**src/rtl/execute_iter.sv**
```systemverilog
// Execute stage: single-cycle add/sub/carry/logic ops plus iterative radix-2
// multiply and restoring divide, behind a valid/stall pipeline handshake.
module execute_iter #(
   parameter int WIDTH       = 32,
   parameter int LEN_OPECODE = 7,
   parameter int LEN_IMM     = 16
) (
   input  logic                   clk,
   input  logic                   rst,
   input  logic                   valid_i,
   input  logic                   stall_i,
   output logic                   stall_o,
   output logic                   valid_o,
   input  logic [LEN_OPECODE-1:0] opecode,
   input  logic                   immf,
   input  logic [WIDTH-1:0]       data_rd,
   input  logic [WIDTH-1:0]       data_rs,
   input  logic [LEN_IMM-1:0]     imm,
   output logic [WIDTH-1:0]       data_o,
   output logic                   carry_o,
   output logic                   div0_o
);

   localparam int CNT_W = ($clog2(WIDTH) < 5) ? 5 : $clog2(WIDTH);

   localparam logic [LEN_OPECODE-1:0] OP_ADD = LEN_OPECODE'(7'b000_0000);
   localparam logic [LEN_OPECODE-1:0] OP_SUB = LEN_OPECODE'(7'b000_0001);
   localparam logic [LEN_OPECODE-1:0] OP_MUL = LEN_OPECODE'(7'b000_0010);
   localparam logic [LEN_OPECODE-1:0] OP_DIV = LEN_OPECODE'(7'b000_0011);
   localparam logic [LEN_OPECODE-1:0] OP_ADC = LEN_OPECODE'(7'b000_0100);
   localparam logic [LEN_OPECODE-1:0] OP_SBC = LEN_OPECODE'(7'b000_0101);
   localparam logic [LEN_OPECODE-1:0] OP_AND = LEN_OPECODE'(7'b001_0000);
   localparam logic [LEN_OPECODE-1:0] OP_OR  = LEN_OPECODE'(7'b001_0001);
   localparam logic [LEN_OPECODE-1:0] OP_XOR = LEN_OPECODE'(7'b001_0010);

   typedef enum logic [1:0] {
      IDLE,
      BUSY,
      DONE
   } state_t;

   state_t           state_reg;
   logic [CNT_W-1:0] cnt_reg;
   logic             is_mul_reg;
   logic             div0_pend_reg;
   logic [WIDTH-1:0] rem_reg;   // mul: accumulator, div: partial remainder
   logic [WIDTH-1:0] quo_reg;   // mul: multiplier, div: dividend shifting into quotient
   logic [WIDTH-1:0] dvs_reg;   // mul: multiplicand, div: divisor
   logic             valid_reg;
   logic [WIDTH-1:0] data_reg;
   logic             carry_reg;
   logic             div0_reg;

   logic             hold;
   logic             accept;
   logic             is_iter;
   logic [WIDTH-1:0] imm_sext;
   logic [WIDTH-1:0] operand_b;
   logic             cin;
   logic [WIDTH:0]   add_ext;
   logic [WIDTH:0]   sub_ext;
   logic [WIDTH-1:0] alu_data;
   logic             alu_carry;

   logic [WIDTH-1:0] mul_acc;
   logic [WIDTH:0]   div_shift;
   logic [WIDTH:0]   div_diff;
   logic [WIDTH-1:0] rem_next;
   logic [WIDTH-1:0] quo_next;

   assign hold    = valid_reg & stall_i;
   assign stall_o = (state_reg != IDLE) | hold;
   assign accept  = valid_i & ~stall_o;
   assign is_iter = (opecode == OP_MUL) | (opecode == OP_DIV);

   assign imm_sext  = WIDTH'($signed(imm));
   assign operand_b = immf ? imm_sext : data_rs;

   assign cin     = ((opecode == OP_ADC) | (opecode == OP_SBC)) & carry_reg;
   assign add_ext = {1'b0, data_rd} + {1'b0, operand_b} + (WIDTH+1)'(cin);
   // Bit WIDTH of the wrapped difference is the borrow out.
   assign sub_ext = {1'b0, data_rd} - {1'b0, operand_b} - (WIDTH+1)'(cin);

   always_comb begin
      alu_data  = '0;
      alu_carry = carry_reg;
      case (opecode)
         OP_ADD, OP_ADC: begin
            alu_data  = add_ext[WIDTH-1:0];
            alu_carry = add_ext[WIDTH];
         end
         OP_SUB, OP_SBC: begin
            alu_data  = sub_ext[WIDTH-1:0];
            alu_carry = sub_ext[WIDTH];
         end
         OP_AND:  alu_data = data_rd & operand_b;
         OP_OR:   alu_data = data_rd | operand_b;
         OP_XOR:  alu_data = data_rd ^ operand_b;
         default: alu_data = '0;
      endcase
   end

   // One iteration: MSB-first shift-add for mul, restoring subtract-shift for div.
   assign mul_acc   = {rem_reg[WIDTH-2:0], 1'b0} + (quo_reg[WIDTH-1] ? dvs_reg : '0);
   assign div_shift = {rem_reg, quo_reg[WIDTH-1]};
   assign div_diff  = div_shift - {1'b0, dvs_reg};

   always_comb begin
      rem_next = mul_acc;
      quo_next = {quo_reg[WIDTH-2:0], 1'b0};
      if (!is_mul_reg) begin
         if (!div_diff[WIDTH]) begin
            rem_next = div_diff[WIDTH-1:0];
            quo_next = {quo_reg[WIDTH-2:0], 1'b1};
         end else begin
            rem_next = div_shift[WIDTH-1:0];
            quo_next = {quo_reg[WIDTH-2:0], 1'b0};
         end
      end
   end

   always_ff @(posedge clk or negedge rst) begin
      if (!rst) begin
         state_reg     <= IDLE;
         cnt_reg       <= '0;
         is_mul_reg    <= 1'b0;
         div0_pend_reg <= 1'b0;
         rem_reg       <= '0;
         quo_reg       <= '0;
         dvs_reg       <= '0;
         valid_reg     <= 1'b0;
         data_reg      <= '0;
         carry_reg     <= 1'b0;
         div0_reg      <= 1'b0;
      end else begin
         case (state_reg)
            IDLE: begin
               if (accept) begin
                  if (is_iter) begin
                     state_reg     <= BUSY;
                     cnt_reg       <= CNT_W'(WIDTH - 1);
                     is_mul_reg    <= (opecode == OP_MUL);
                     div0_pend_reg <= (opecode == OP_DIV) && (operand_b == '0);
                     rem_reg       <= '0;
                     quo_reg       <= (opecode == OP_MUL) ? operand_b : data_rd;
                     dvs_reg       <= (opecode == OP_MUL) ? data_rd : operand_b;
                     valid_reg     <= 1'b0;
                  end else begin
                     data_reg  <= alu_data;
                     carry_reg <= alu_carry;
                     valid_reg <= 1'b1;
                     div0_reg  <= 1'b0;
                  end
               end else if (!hold) begin
                  valid_reg <= 1'b0;
               end
            end
            BUSY: begin
               if (!hold) begin
                  valid_reg <= 1'b0;
               end
               rem_reg <= rem_next;
               quo_reg <= quo_next;
               if (cnt_reg == '0) begin
                  state_reg <= DONE;
               end else begin
                  cnt_reg <= cnt_reg - CNT_W'(1);
               end
            end
            DONE: begin
               // The result waits here until any held output has drained.
               if (!hold) begin
                  data_reg  <= is_mul_reg ? rem_reg : quo_reg;
                  valid_reg <= 1'b1;
                  div0_reg  <= div0_pend_reg;
                  state_reg <= IDLE;
               end
            end
            default: state_reg <= IDLE;
         endcase
      end
   end

   assign valid_o = valid_reg;
   assign data_o  = data_reg;
   assign carry_o = carry_reg;
   assign div0_o  = div0_reg;

endmodule

```
**config.mk**
```make
export PLATFORM = asap7
export DESIGN_NAME = execute_iter
export DESIGN_NICKNAME = d
export VERILOG_FILES = /design/src/rtl/execute_iter.sv
export SDC_FILE = /design/constraint.sdc
export NUM_CORES = 1
export LEC_CHECK = 0
export ABC_AREA = 0
export BUFFER_PORTS_ARGS = -buffer_cell BUFx2_ASAP7_75t_R
export CORE_ASPECT_RATIO = 2
export CORE_UTILIZATION = 55
export CORNER = BC
export CTS_BUF_LIST = BUFx16f_ASAP7_75t_R
export DETAILED_ROUTE_END_ITERATION = 16
export GPL_ROUTABILITY_DRIVEN = 0
export PLACE_DENSITY_LB_ADDON = 0.08
export SYNTH_ARGS = -nofsm -noshare
export SYNTH_HDL_FRONTEND = slang
export SYNTH_SLANG_ARGS = --single-unit
```
**constraint.sdc**
```tcl
# times in ps, capacitances in fF
create_clock -name clk -period 965 [get_ports clk]
set_input_delay 0 -clock clk [delete_from_list [all_inputs] [get_ports clk]]
set_output_delay 0 -clock clk [all_outputs]
set_load 0.5 [all_outputs]
```
==> flow_summary.yaml, run 1 <==
placement:
  pre_cts_ws_ps: 442
  dp_hpwl_um: 5950
  port_buffers: 127
  dp.cells: 2683
synth:
  yosysTopAreaCell: "DFFASRHQNx1"
  seq_area_frac_synth: 0.189
  synth.cell_area_um2: 281
  syn_avg_cell_area_um2: 0.120
  synthArstFlopShare: 1.00
  ys_top_cells_by_area: "DFFASRHQNx1, AO21x1, XNOR2x2"
  synth_ff_type: "DFFASRHQNx1"
  ys_seq_elements: 140
  synthTopCellsByCount: "AO21x1, AND2x2, XNOR2x2"
  yosys_warnings: 1
  synth_cell_types: 52
  synthCells: 2347
  synth.most_common_cell: "AO21x1"
  synth_top_area_share: 0.189
power:
  power_w: 0.00126
  ir_worst_vdd_v: 0.00273
  p_leak_nw: 203
  powerDensity_nw_per_um2: 4120
cells_and_area:
  final_cells: 2794
  fin_nets: 2652
  post-route-util: 0.606
  diodes: 0
  syn2layout_area_growth_pct: 8.64
  drive_gt1_frac: 0.435
worst_setup_path:
  cp_data_required_time_ps: 1003
  criticalPathCategory: "flip-flop to flip-flop"
  crit_chain: "BUFx6f > INVx1 > AO221x1 > AND5x1 > OA31x2 > AO211x2 > AOI21x1 > OA21x2 > NOR2x1 > AO21x1 > XOR2x2 > OR2x2 > AO32x1"
  arrival_ps: 550
  cp_top_family: "compound AO/OA/AOI/OAI gates"
  critPathMaxFanout: 52
  crit_slowest_cell: "INVx1"
  setup.worst_path.end_class: "flip-flop"
  cp-start-kind: "flip-flop"
  slowest_delay_ps: 114
  path_buf_inv: 2
floorplan:
  start_util: 0.557
  die-width_um: 18.0
  fp.dieH_um: 33.9
  num_io_pins: 128
  die_area_um2: 610
  core_area_um2: 503
  rows: 117
grt:
  grt_pass1_vias: 21044
  grt_max_degree: 81
  grt_pass1_wl_um: 11700
  grt_util_all_layers: 0.154
  overflow: 0
timing:
  grt_setup_unrepaired: "false"
  tns_ps: 0
  setup_violations: 0
  worst_slew_pin_slew_ps: 237
  maxSlewViolCount: 0
  fin_worst_skew_ps: 6.82
  worst_slack_ps: 454
  period_needed_ps: 511
  max_freq_mhz: 1960
  hold_violations: 0
  post-route-period-util: 0.530
  relSlewSlack: 0.259
clock_tree:
  clk_latency_ps: 57
  cts_inserted_buffers: 25
  ctsRootBufferMaster: "BUFx16f"
  clock_sinks: 140
  clockBufferDepth: 3
  cts_setup_buffers: 0
  h-tree-depth: 4
  clkTransAtPathRegs_ps: 9
  cts_tree: "built"
route:
  drc_errors: 0
  ant_nets: 0
  drt-pass1-iter-count: 4
  vias: 23379
  wl_um: 7950
  viasPerCell: 8.37
  wl_per_cell_um: 2.84
  drt_iter0_drc: 586
worst_hold_path:
  min_path_type: "input port to async pin"
flow_run:
  cap_violations: 0
status:
  status: "finished clean"
==> worst register-to-register path: cells and delay by family, from the launching register on <==
kind | cells | stage delay (ps)
AOI/OAI and AO/OA | 7 | 189
xor gates and xnor gates | 1 | 24
buffers and inverters | 2 | 179
DFF | 1 | 41
and+or+nand+nor | 3 | 61
==> what timing repair did <==
item | 4_1_cts | 5_1_grt
endpoints found under the hold margin | 128 | 5
gates resized for setup | 0 | 0
hold buffers | 78 | 1
==> worst paths after layout <==
path	startpoint	endpoint	slack (ps)	cells past startpoint
max in group asynchronous	rst	rem_reg[24]	858	6
setup / recovery	quo_reg[31]	rem_reg[29]	454	13
min in group clk	data_rd[30]	dvs_reg[30]	5	4
hold / removal	rst	dvs_reg[25]	2	6
hold reg to reg	div0_o	div0_o	43	1
setup reg to reg	quo_reg[31]	rem_reg[29]	454	13
==> metal layers <==
| layer | track usage | vias to the layer above | routed length (µm) |
|---|---|---|---|
| M7 | 0 | - | 0 |
| M6 | 0 | 0 | 5 |
| M5 | 0.0374 | 4 | 248 |
| M4 | 0.0238 | 167 | 776 |
| M3 | 0.352 | 1646 | 4350 |
| M2 | 0.324 | 13035 | 2560 |
| M1 | - | 8527 | - |
==> cells by family (layout without fill, tap and decap cells) <==
group,after synthesis,count (layout),synth area share
buffers and inverters,355,429,0.0759
xor gates and xnor gates,256,256,0.146
other,1,140,0.000156
and+or+nand+nor,655,655,0.210
AOI/OAI and AO/OA,847,847,0.333
DFF,140,140,0.189
adders and majority gates,93,93,0.0448
==> cells in the final DEF (no fill, tap or decap), types with 50 or more instances in the layout <==
| cell | Yosys | routed |
|---|---|---|
| AND2x2 | 209 | 209 |
| AND3x1 | 64 | 64 |
| AO21x1 | 338 | 338 |
| AO221x1 | 50 | 50 |
| BUFx2 | 162 | 205 |
| DFFASRHQNx1 | 140 | 140 |
| INVx1 | 177 | 178 |
| MAJx2 | 88 | 88 |
| NAND2x1 | 137 | 136 |
| NOR2x1 | 71 | 71 |
| OA211x2 | 113 | 113 |
| OA21x2 | 119 | 119 |
| OR3x1 | 68 | 68 |
| TIEHIx1 | 1 | 140 |
| XNOR2x2 | 183 | 183 |
| XOR2x2 | 71 | 71 |
==> power by group <==
group          internal, W  switching (W)  leakage [nW]  total (W)
Clock             0.000238       0.000111          8.43   0.000348
Combinational     0.000353       0.000315           179   0.000668
Sequential        0.000198      0.0000408          15.8   0.000239
Total             0.000789       0.000467           203    0.00126
==> area by class of cell <==
class                      instances  area [µm²]
multi-input combinational       1851         206
fill                            2895         198
sequential                       140        53.1
timing repair buffer             217        16.2
clock buffer                      25        8.02
inverter                         180        7.95
tap                              234        6.82
tie                              140        6.12
clock inverter                     7       0.452
==> per-stage QoR <==
| stage | hold slack [ps] | area [µm²] |
|---|---|---|
| CTS | 0.113 | 305 |
| finish | 1.58 | 305 |
| floorplan | -16.9 | 287 |
| detailed placement | 23.3 | 291 |
| global placement | 23.0 | 291 |
| global route | 2.90 | 305 |
Note: power is estimated with default switching activity, not from simulation.
==> run 2, diff against run 1 <==
==> constraint.sdc (replaced) <==
# times in ps, capacitances in fF
create_clock -name clk -period 510 [get_ports clk]
set_input_delay 0 -clock clk [delete_from_list [all_inputs] [get_ports clk]]
set_output_delay 0 -clock clk [all_outputs]
set_load 0.5 [all_outputs]
==> run 2 against run 1 <==
First-iteration DRC count is 2.9% higher. Die area stayed put. Combinational power increased by 90%. Core utilization up 0.13 points. Sequential share of layout area barely moved. Non-clock buffer count increased by 7. Clock power up 89%. Sequential power up 89%. Routed wire length fell by 0.16%. Cell count grew 0.29%. Design area increased by 0.22%. Largest cell class unchanged. Highest routed layer unchanged.
==> flow_summary.yaml, run 2 (synthesis gave the netlist of run 1 again) <==
status:
  status: "finished clean"
grt:
  grt_pass1_wl_um: 11800
  grt_pass1_vias: 21070
  grt_util_all_layers: 0.154
  grt_max_degree: 81
  overflow: 0
timing:
  grt_setup_unrepaired: "false"
  setup_violations: 0
  hold_violations: 0
  tns_ps: 0
  hold_ws_ps: 5.32
  post-route-period-util: 0.910
  worst_slew_pin_slew_ps: 259
  max_freq_mhz: 2150
  relSlewSlack: 0.189
  worst_slack_ps: 45.7
  period_needed_ps: 464
  fin_worst_skew_ps: 6.25
  maxSlewViolCount: 0
route:
  ant_nets: 0
  wl_per_cell_um: 2.83
  viasPerCell: 8.41
  wl_um: 7930
  drt-pass1-iter-count: 5
  drc_errors: 0
  drt_iter0_drc: 603
  vias: 23569
cells_and_area:
  final_cell_mix: "AO21x1, AND2x2, BUFx2"
  diodes: 0
  n_fill_cell: 2896
  syn2layout_area_growth_pct: 8.88
  multi_input_area_um2: 206
  register_area_um2: 53.1
  drive_gt1_frac: 0.437
  final_cells: 2802
  final_common_cell: "AO21x1"
  fin_nets: 2659
worst_hold_path:
  min_path_type: "input port to flip-flop"
worst_setup_path:
  criticalPathCategory: "flip-flop to flip-flop"
  cp-start-kind: "flip-flop"
  setup.worst_path.end_class: "flip-flop"
  critPathMaxFanout: 51
  cp_data_required_time_ps: 549
  arrival_ps: 503
power:
  powerDensity_nw_per_um2: 7790
  ir_worst_vdd_v: 0.00543
  p_leak_nw: 204
placement:
  port_buffers: 127
  dp.cells: 2693
  dp_hpwl_um: 6110
  pre_cts_ws_ps: 74.0
floorplan:
  core_area_um2: 503
  start_util: 0.557
  die_area_um2: 610
  fp.dieH_um: 33.9
  die-width_um: 18.0
  rows: 117
  num_io_pins: 128
clock_tree:
  cts_resized: 0
  clock_sinks: 140
  ctsRootBufferMaster: "BUFx16f"
  cts_inserted_buffers: 25
  h-tree-depth: 4
  cts_setup_buffers: 0
  holdBufCountCts: 76
  clockBufferDepth: 3
  clk_latency_ps: 56
  cts_tree: "built"
  clkTransAtPathRegs_ps: 9
flow_run:
  cap_violations: 0
[run 2: layout make-up]
cell class / count / share of cell area
Clock buffer: 25 / 0.0263
Clock inverter: 8 / 0.00153
Inverter: 180 / 0.0260
Multi-Input combinational cell: 1851 / 0.675
Sequential cell: 140 / 0.174
Tap cell: 234 / 0.0223
Tie cell: 140 / 0.0200
Timing Repair Buffer: 224 / 0.0551
[run 2: final timing paths]
path	to	cells after the start	slack (ps)	startpoint
max	rem_reg[29]	16	46	quo_reg[31]
min	quo_reg[27]	5	5	data_rd[27]
max reg2reg	rem_reg[29]	16	46	quo_reg[31]
min reg2reg	div0_o	1	39	div0_o
max in group asynchronous	dvs_reg[28]	5	423	rst
min in group asynchronous	rem_reg[17]	5	5	rst
[run 2: worst max-delay path: stages, from the launching register on]
cell	delay (ps)
DFFASRHQNx1	44
BUFx6f	27
OR3x1	39
INVx1	13
FAx1	33
AOI221x1	16
AO221x1	30
AND5x1	35
OA31x2	24
AO211x2	26
AOI21x1	16
OA21x2	24
NOR2x1	12
AO21x1	15
XOR2x2	24
OR2x2	13
AO32x1	18
[run 2: through the flow]
step	instance area, µm²	utilization	total power [W]
after detailed placement	291	0.579	0.00169
after global routing	305	0.607	0.00243
after floorplan	287	-	0.00155
after CTS	305	0.607	0.00237
after global placement	291	0.579	0.00168
final	305	0.607	0.00238
[run 2: metal layers]
layer	vias to the layer above	wire [µm]	GRT usage
M7	-	0	0
M5	2	265	0.0390
M1	8542	-	-
M4	168	764	0.0238
M2	13214	2520	0.319
M6	0	1	0
M3	1643	4390	0.355
[run 2: where the power goes]
group | switching (W) | internal [W] | leakage [nW]
combinational | 0.000598 | 0.000668 | 179
sequential | 0.0000770 | 0.000375 | 15.8
clock | 0.000210 | 0.000449 | 8.42
total | 0.000885 | 0.00149 | 204
==> run 3, diff against run 2 <==
--- a/config.mk
+++ b/config.mk
@@ -13,7 +13,8 @@
 export CTS_BUF_LIST = BUFx16f_ASAP7_75t_R
 export DETAILED_ROUTE_END_ITERATION = 16
 export GPL_ROUTABILITY_DRIVEN = 0
-export PLACE_DENSITY_LB_ADDON = 0.08
+export PLACE_DENSITY = 0.73
+export SKIP_CTS_REPAIR_TIMING = 1
 export SYNTH_ARGS = -nofsm -noshare
 export SYNTH_HDL_FRONTEND = slang
 export SYNTH_SLANG_ARGS = --single-unit
==> run 3 against run 2 <==
Clock power about the same. Clock skew decreased by 0.39 ps. Cell count decreased by 0.61%. Total power about the same. First-iteration DRC count decreased by 1.7%. Non-clock buffer count decreased by 16. Sequential power about the same. Sequential share of layout area increased by 0.067 points. Combinational power about the same. Count of clock-buffer cells in the layout unchanged. Maximum frequency increased by 2.2%. Worst hold slack got worse by 3.8 ps. Critical path type unchanged.
==> flow_summary.yaml, run 3 (synthesis gave the netlist of run 1 again) <==
status:
  status: "finished clean"
grt:
  overflow: 0
  grt_pass1_wl_um: 11500
  grt_util_all_layers: 0.149
  grt_pass1_vias: 20930
  grt_max_degree: 81
flow_run:
  cap_violations: 0
timing:
  maxSlewViolCount: 0
  worst_slew_pin_slew_ps: 194
  max_freq_mhz: 2200
  relSlewSlack: 0.394
  fin_worst_skew_ps: 5.86
  tns_ps: 0
  setup_violations: 0
  hold_violations: 0
  period_needed_ps: 454
  hold_ws_ps: 1.48
  post-route-period-util: 0.891
  grt_setup_unrepaired: "false"
worst_setup_path:
  crit_chain: "BUFx6f > OR3x1 > INVx1 > FAx1 > AOI221x1 > AO221x1 > AND5x1 > OA31x2 > AO211x2 > AOI21x1 > OA21x2 > NOR2x1 > AO21x1 > XOR2x2 > OR2x2 > AO32x1"
  r2r_start: "quo_reg[31]"
  rrSetupSlack_ps: 56
  criticalPathCategory: "flip-flop to flip-flop"
  worst_r2r_endpoint: "rem_reg[29]"
  cp_data_required_time_ps: 549
  cp_top_family: "compound AO/OA/AOI/OAI gates"
  path_buf_inv: 2
  cp-start-kind: "flip-flop"
  slowest_delay_ps: 45
  setup.worst_path.end_class: "flip-flop"
  reg2reg_depth: 16
  critPathMaxFanout: 51
  crit_slowest_cell: "DFFASRHQNx1"
  arrival_ps: 493
route:
  wl_m4_um: 774
  drc_errors: 0
  m2Wirelength_um: 2370
  route.m3.wl_um: 4400
  vias: 23560
  ant_nets: 0
  drt_iter0_drc: 593
  wl_um: 7850
  drt-pass1-iter-count: 6
  viasPerCell: 8.46
  wl_per_cell_um: 2.82
floorplan:
  num_io_pins: 128
  start_util: 0.557
  rows: 117
  fp.dieH_um: 33.9
  die-width_um: 18.0
  core_area_um2: 503
  die_area_um2: 610
cells_and_area:
  syn2layout_area_growth_pct: 8.47
  register_area_um2: 53.1
  n_fill_cell: 2882
  multi_input_area_um2: 206
  fin_nets: 2643
  drive_gt1_frac: 0.433
  final_common_cell: "AO21x1"
  diodes: 0
  final_cell_mix: "AO21x1, AND2x2, BUFx2"
worst_hold_path:
  hold_depth: 4
  min_path_type: "input port to flip-flop"
  hold_path_end: "quo_reg[19]"
  hp-start: "data_rd[19]"
power:
  p_leak_nw: 203
  ir_worst_vdd_v: 0.00481
  powerDensity_nw_per_um2: 7810
placement:
  dp_hpwl_um: 6030
  port_buffers: 127
clock_tree:
  h-tree-depth: 4
  clockBufferDepth: 3
  clk_latency_ps: 56
  clkTransAtPathRegs_ps: 10
  clock_sinks: 140
  cts_tree: "built"
  ctsRootBufferMaster: "BUFx16f"
  cts_inserted_buffers: 25
[run 3: layer usage]
metal,part of all wire,global-route usage,vias to the layer above
M1,-,-,8509
M2,0.30,0.295,13108
M3,0.56,0.354,1710
M4,0.099,0.0223,225
M5,0.038,0.0402,6
M6,0.00064,0.00155,2
M7,0.00013,0,-
[run 3: worst max-delay path by stage]
stage | to | cells after the start | slack (ps) | startpoint
6_report | rem_reg[29] | 16 | 56 | quo_reg[31]
5_1_grt | rem_reg[29] | 16 | 45 | quo_reg[31]
4_1_cts | rem_reg[28] | 12 | 73 | rem_reg[3]
3_5_place_dp | data_o[24] | 16 | 75 | immf
3_3_place_gp | data_o[24] | 16 | 79 | immf
2_1_floorplan | rem_reg[29] | 20 | 20 | quo_reg[31]
[run 3: metrics by stage]
| step | power, W | util | instances | instance area, µm² | setup slack (ps) |
|---|---|---|---|---|---|
| CTS | 0.00235 | 0.596 | 2724 | 300 | 72.6 |
| floorplan | 0.00155 | - | 2486 | 287 | 20.2 |
| finish | 0.00238 | 0.605 | 2785 | 304 | 55.8 |
| global route | 0.00243 | 0.605 | 2785 | 304 | 45.4 |
| detailed placement | 0.00169 | 0.579 | 2692 | 291 | 74.6 |
| global placement | 0.00168 | 0.579 | 2692 | 291 | 79.0 |
[run 3: power breakdown]
part / switching, W / internal, W / total, W / leakage (nW)
registers: 0.0000769 / 0.000375 / 0.000452 / 15.8
clock network: 0.000212 / 0.000450 / 0.000662 / 8.46
logic: 0.000598 / 0.000666 / 0.00126 / 179
total: 0.000887 / 0.00149 / 0.00238 / 203
[run 3: final cells by class]
cell class | instances | area share
clock buffers | 25 | 0.0264
inverters | 180 | 0.0261
repair buffers | 208 | 0.0514
well taps | 234 | 0.0224
flip-flops and latches | 140 | 0.174
clock inverters | 7 | 0.00158
multi-input cells | 1851 | 0.678
tie cells | 140 | 0.0201
[run 3: tightest hold or removal path, stage by stage]
cell    delay, ps
BUFx2          10
BUFx2          22
AO21x1         20
AO21x1         14
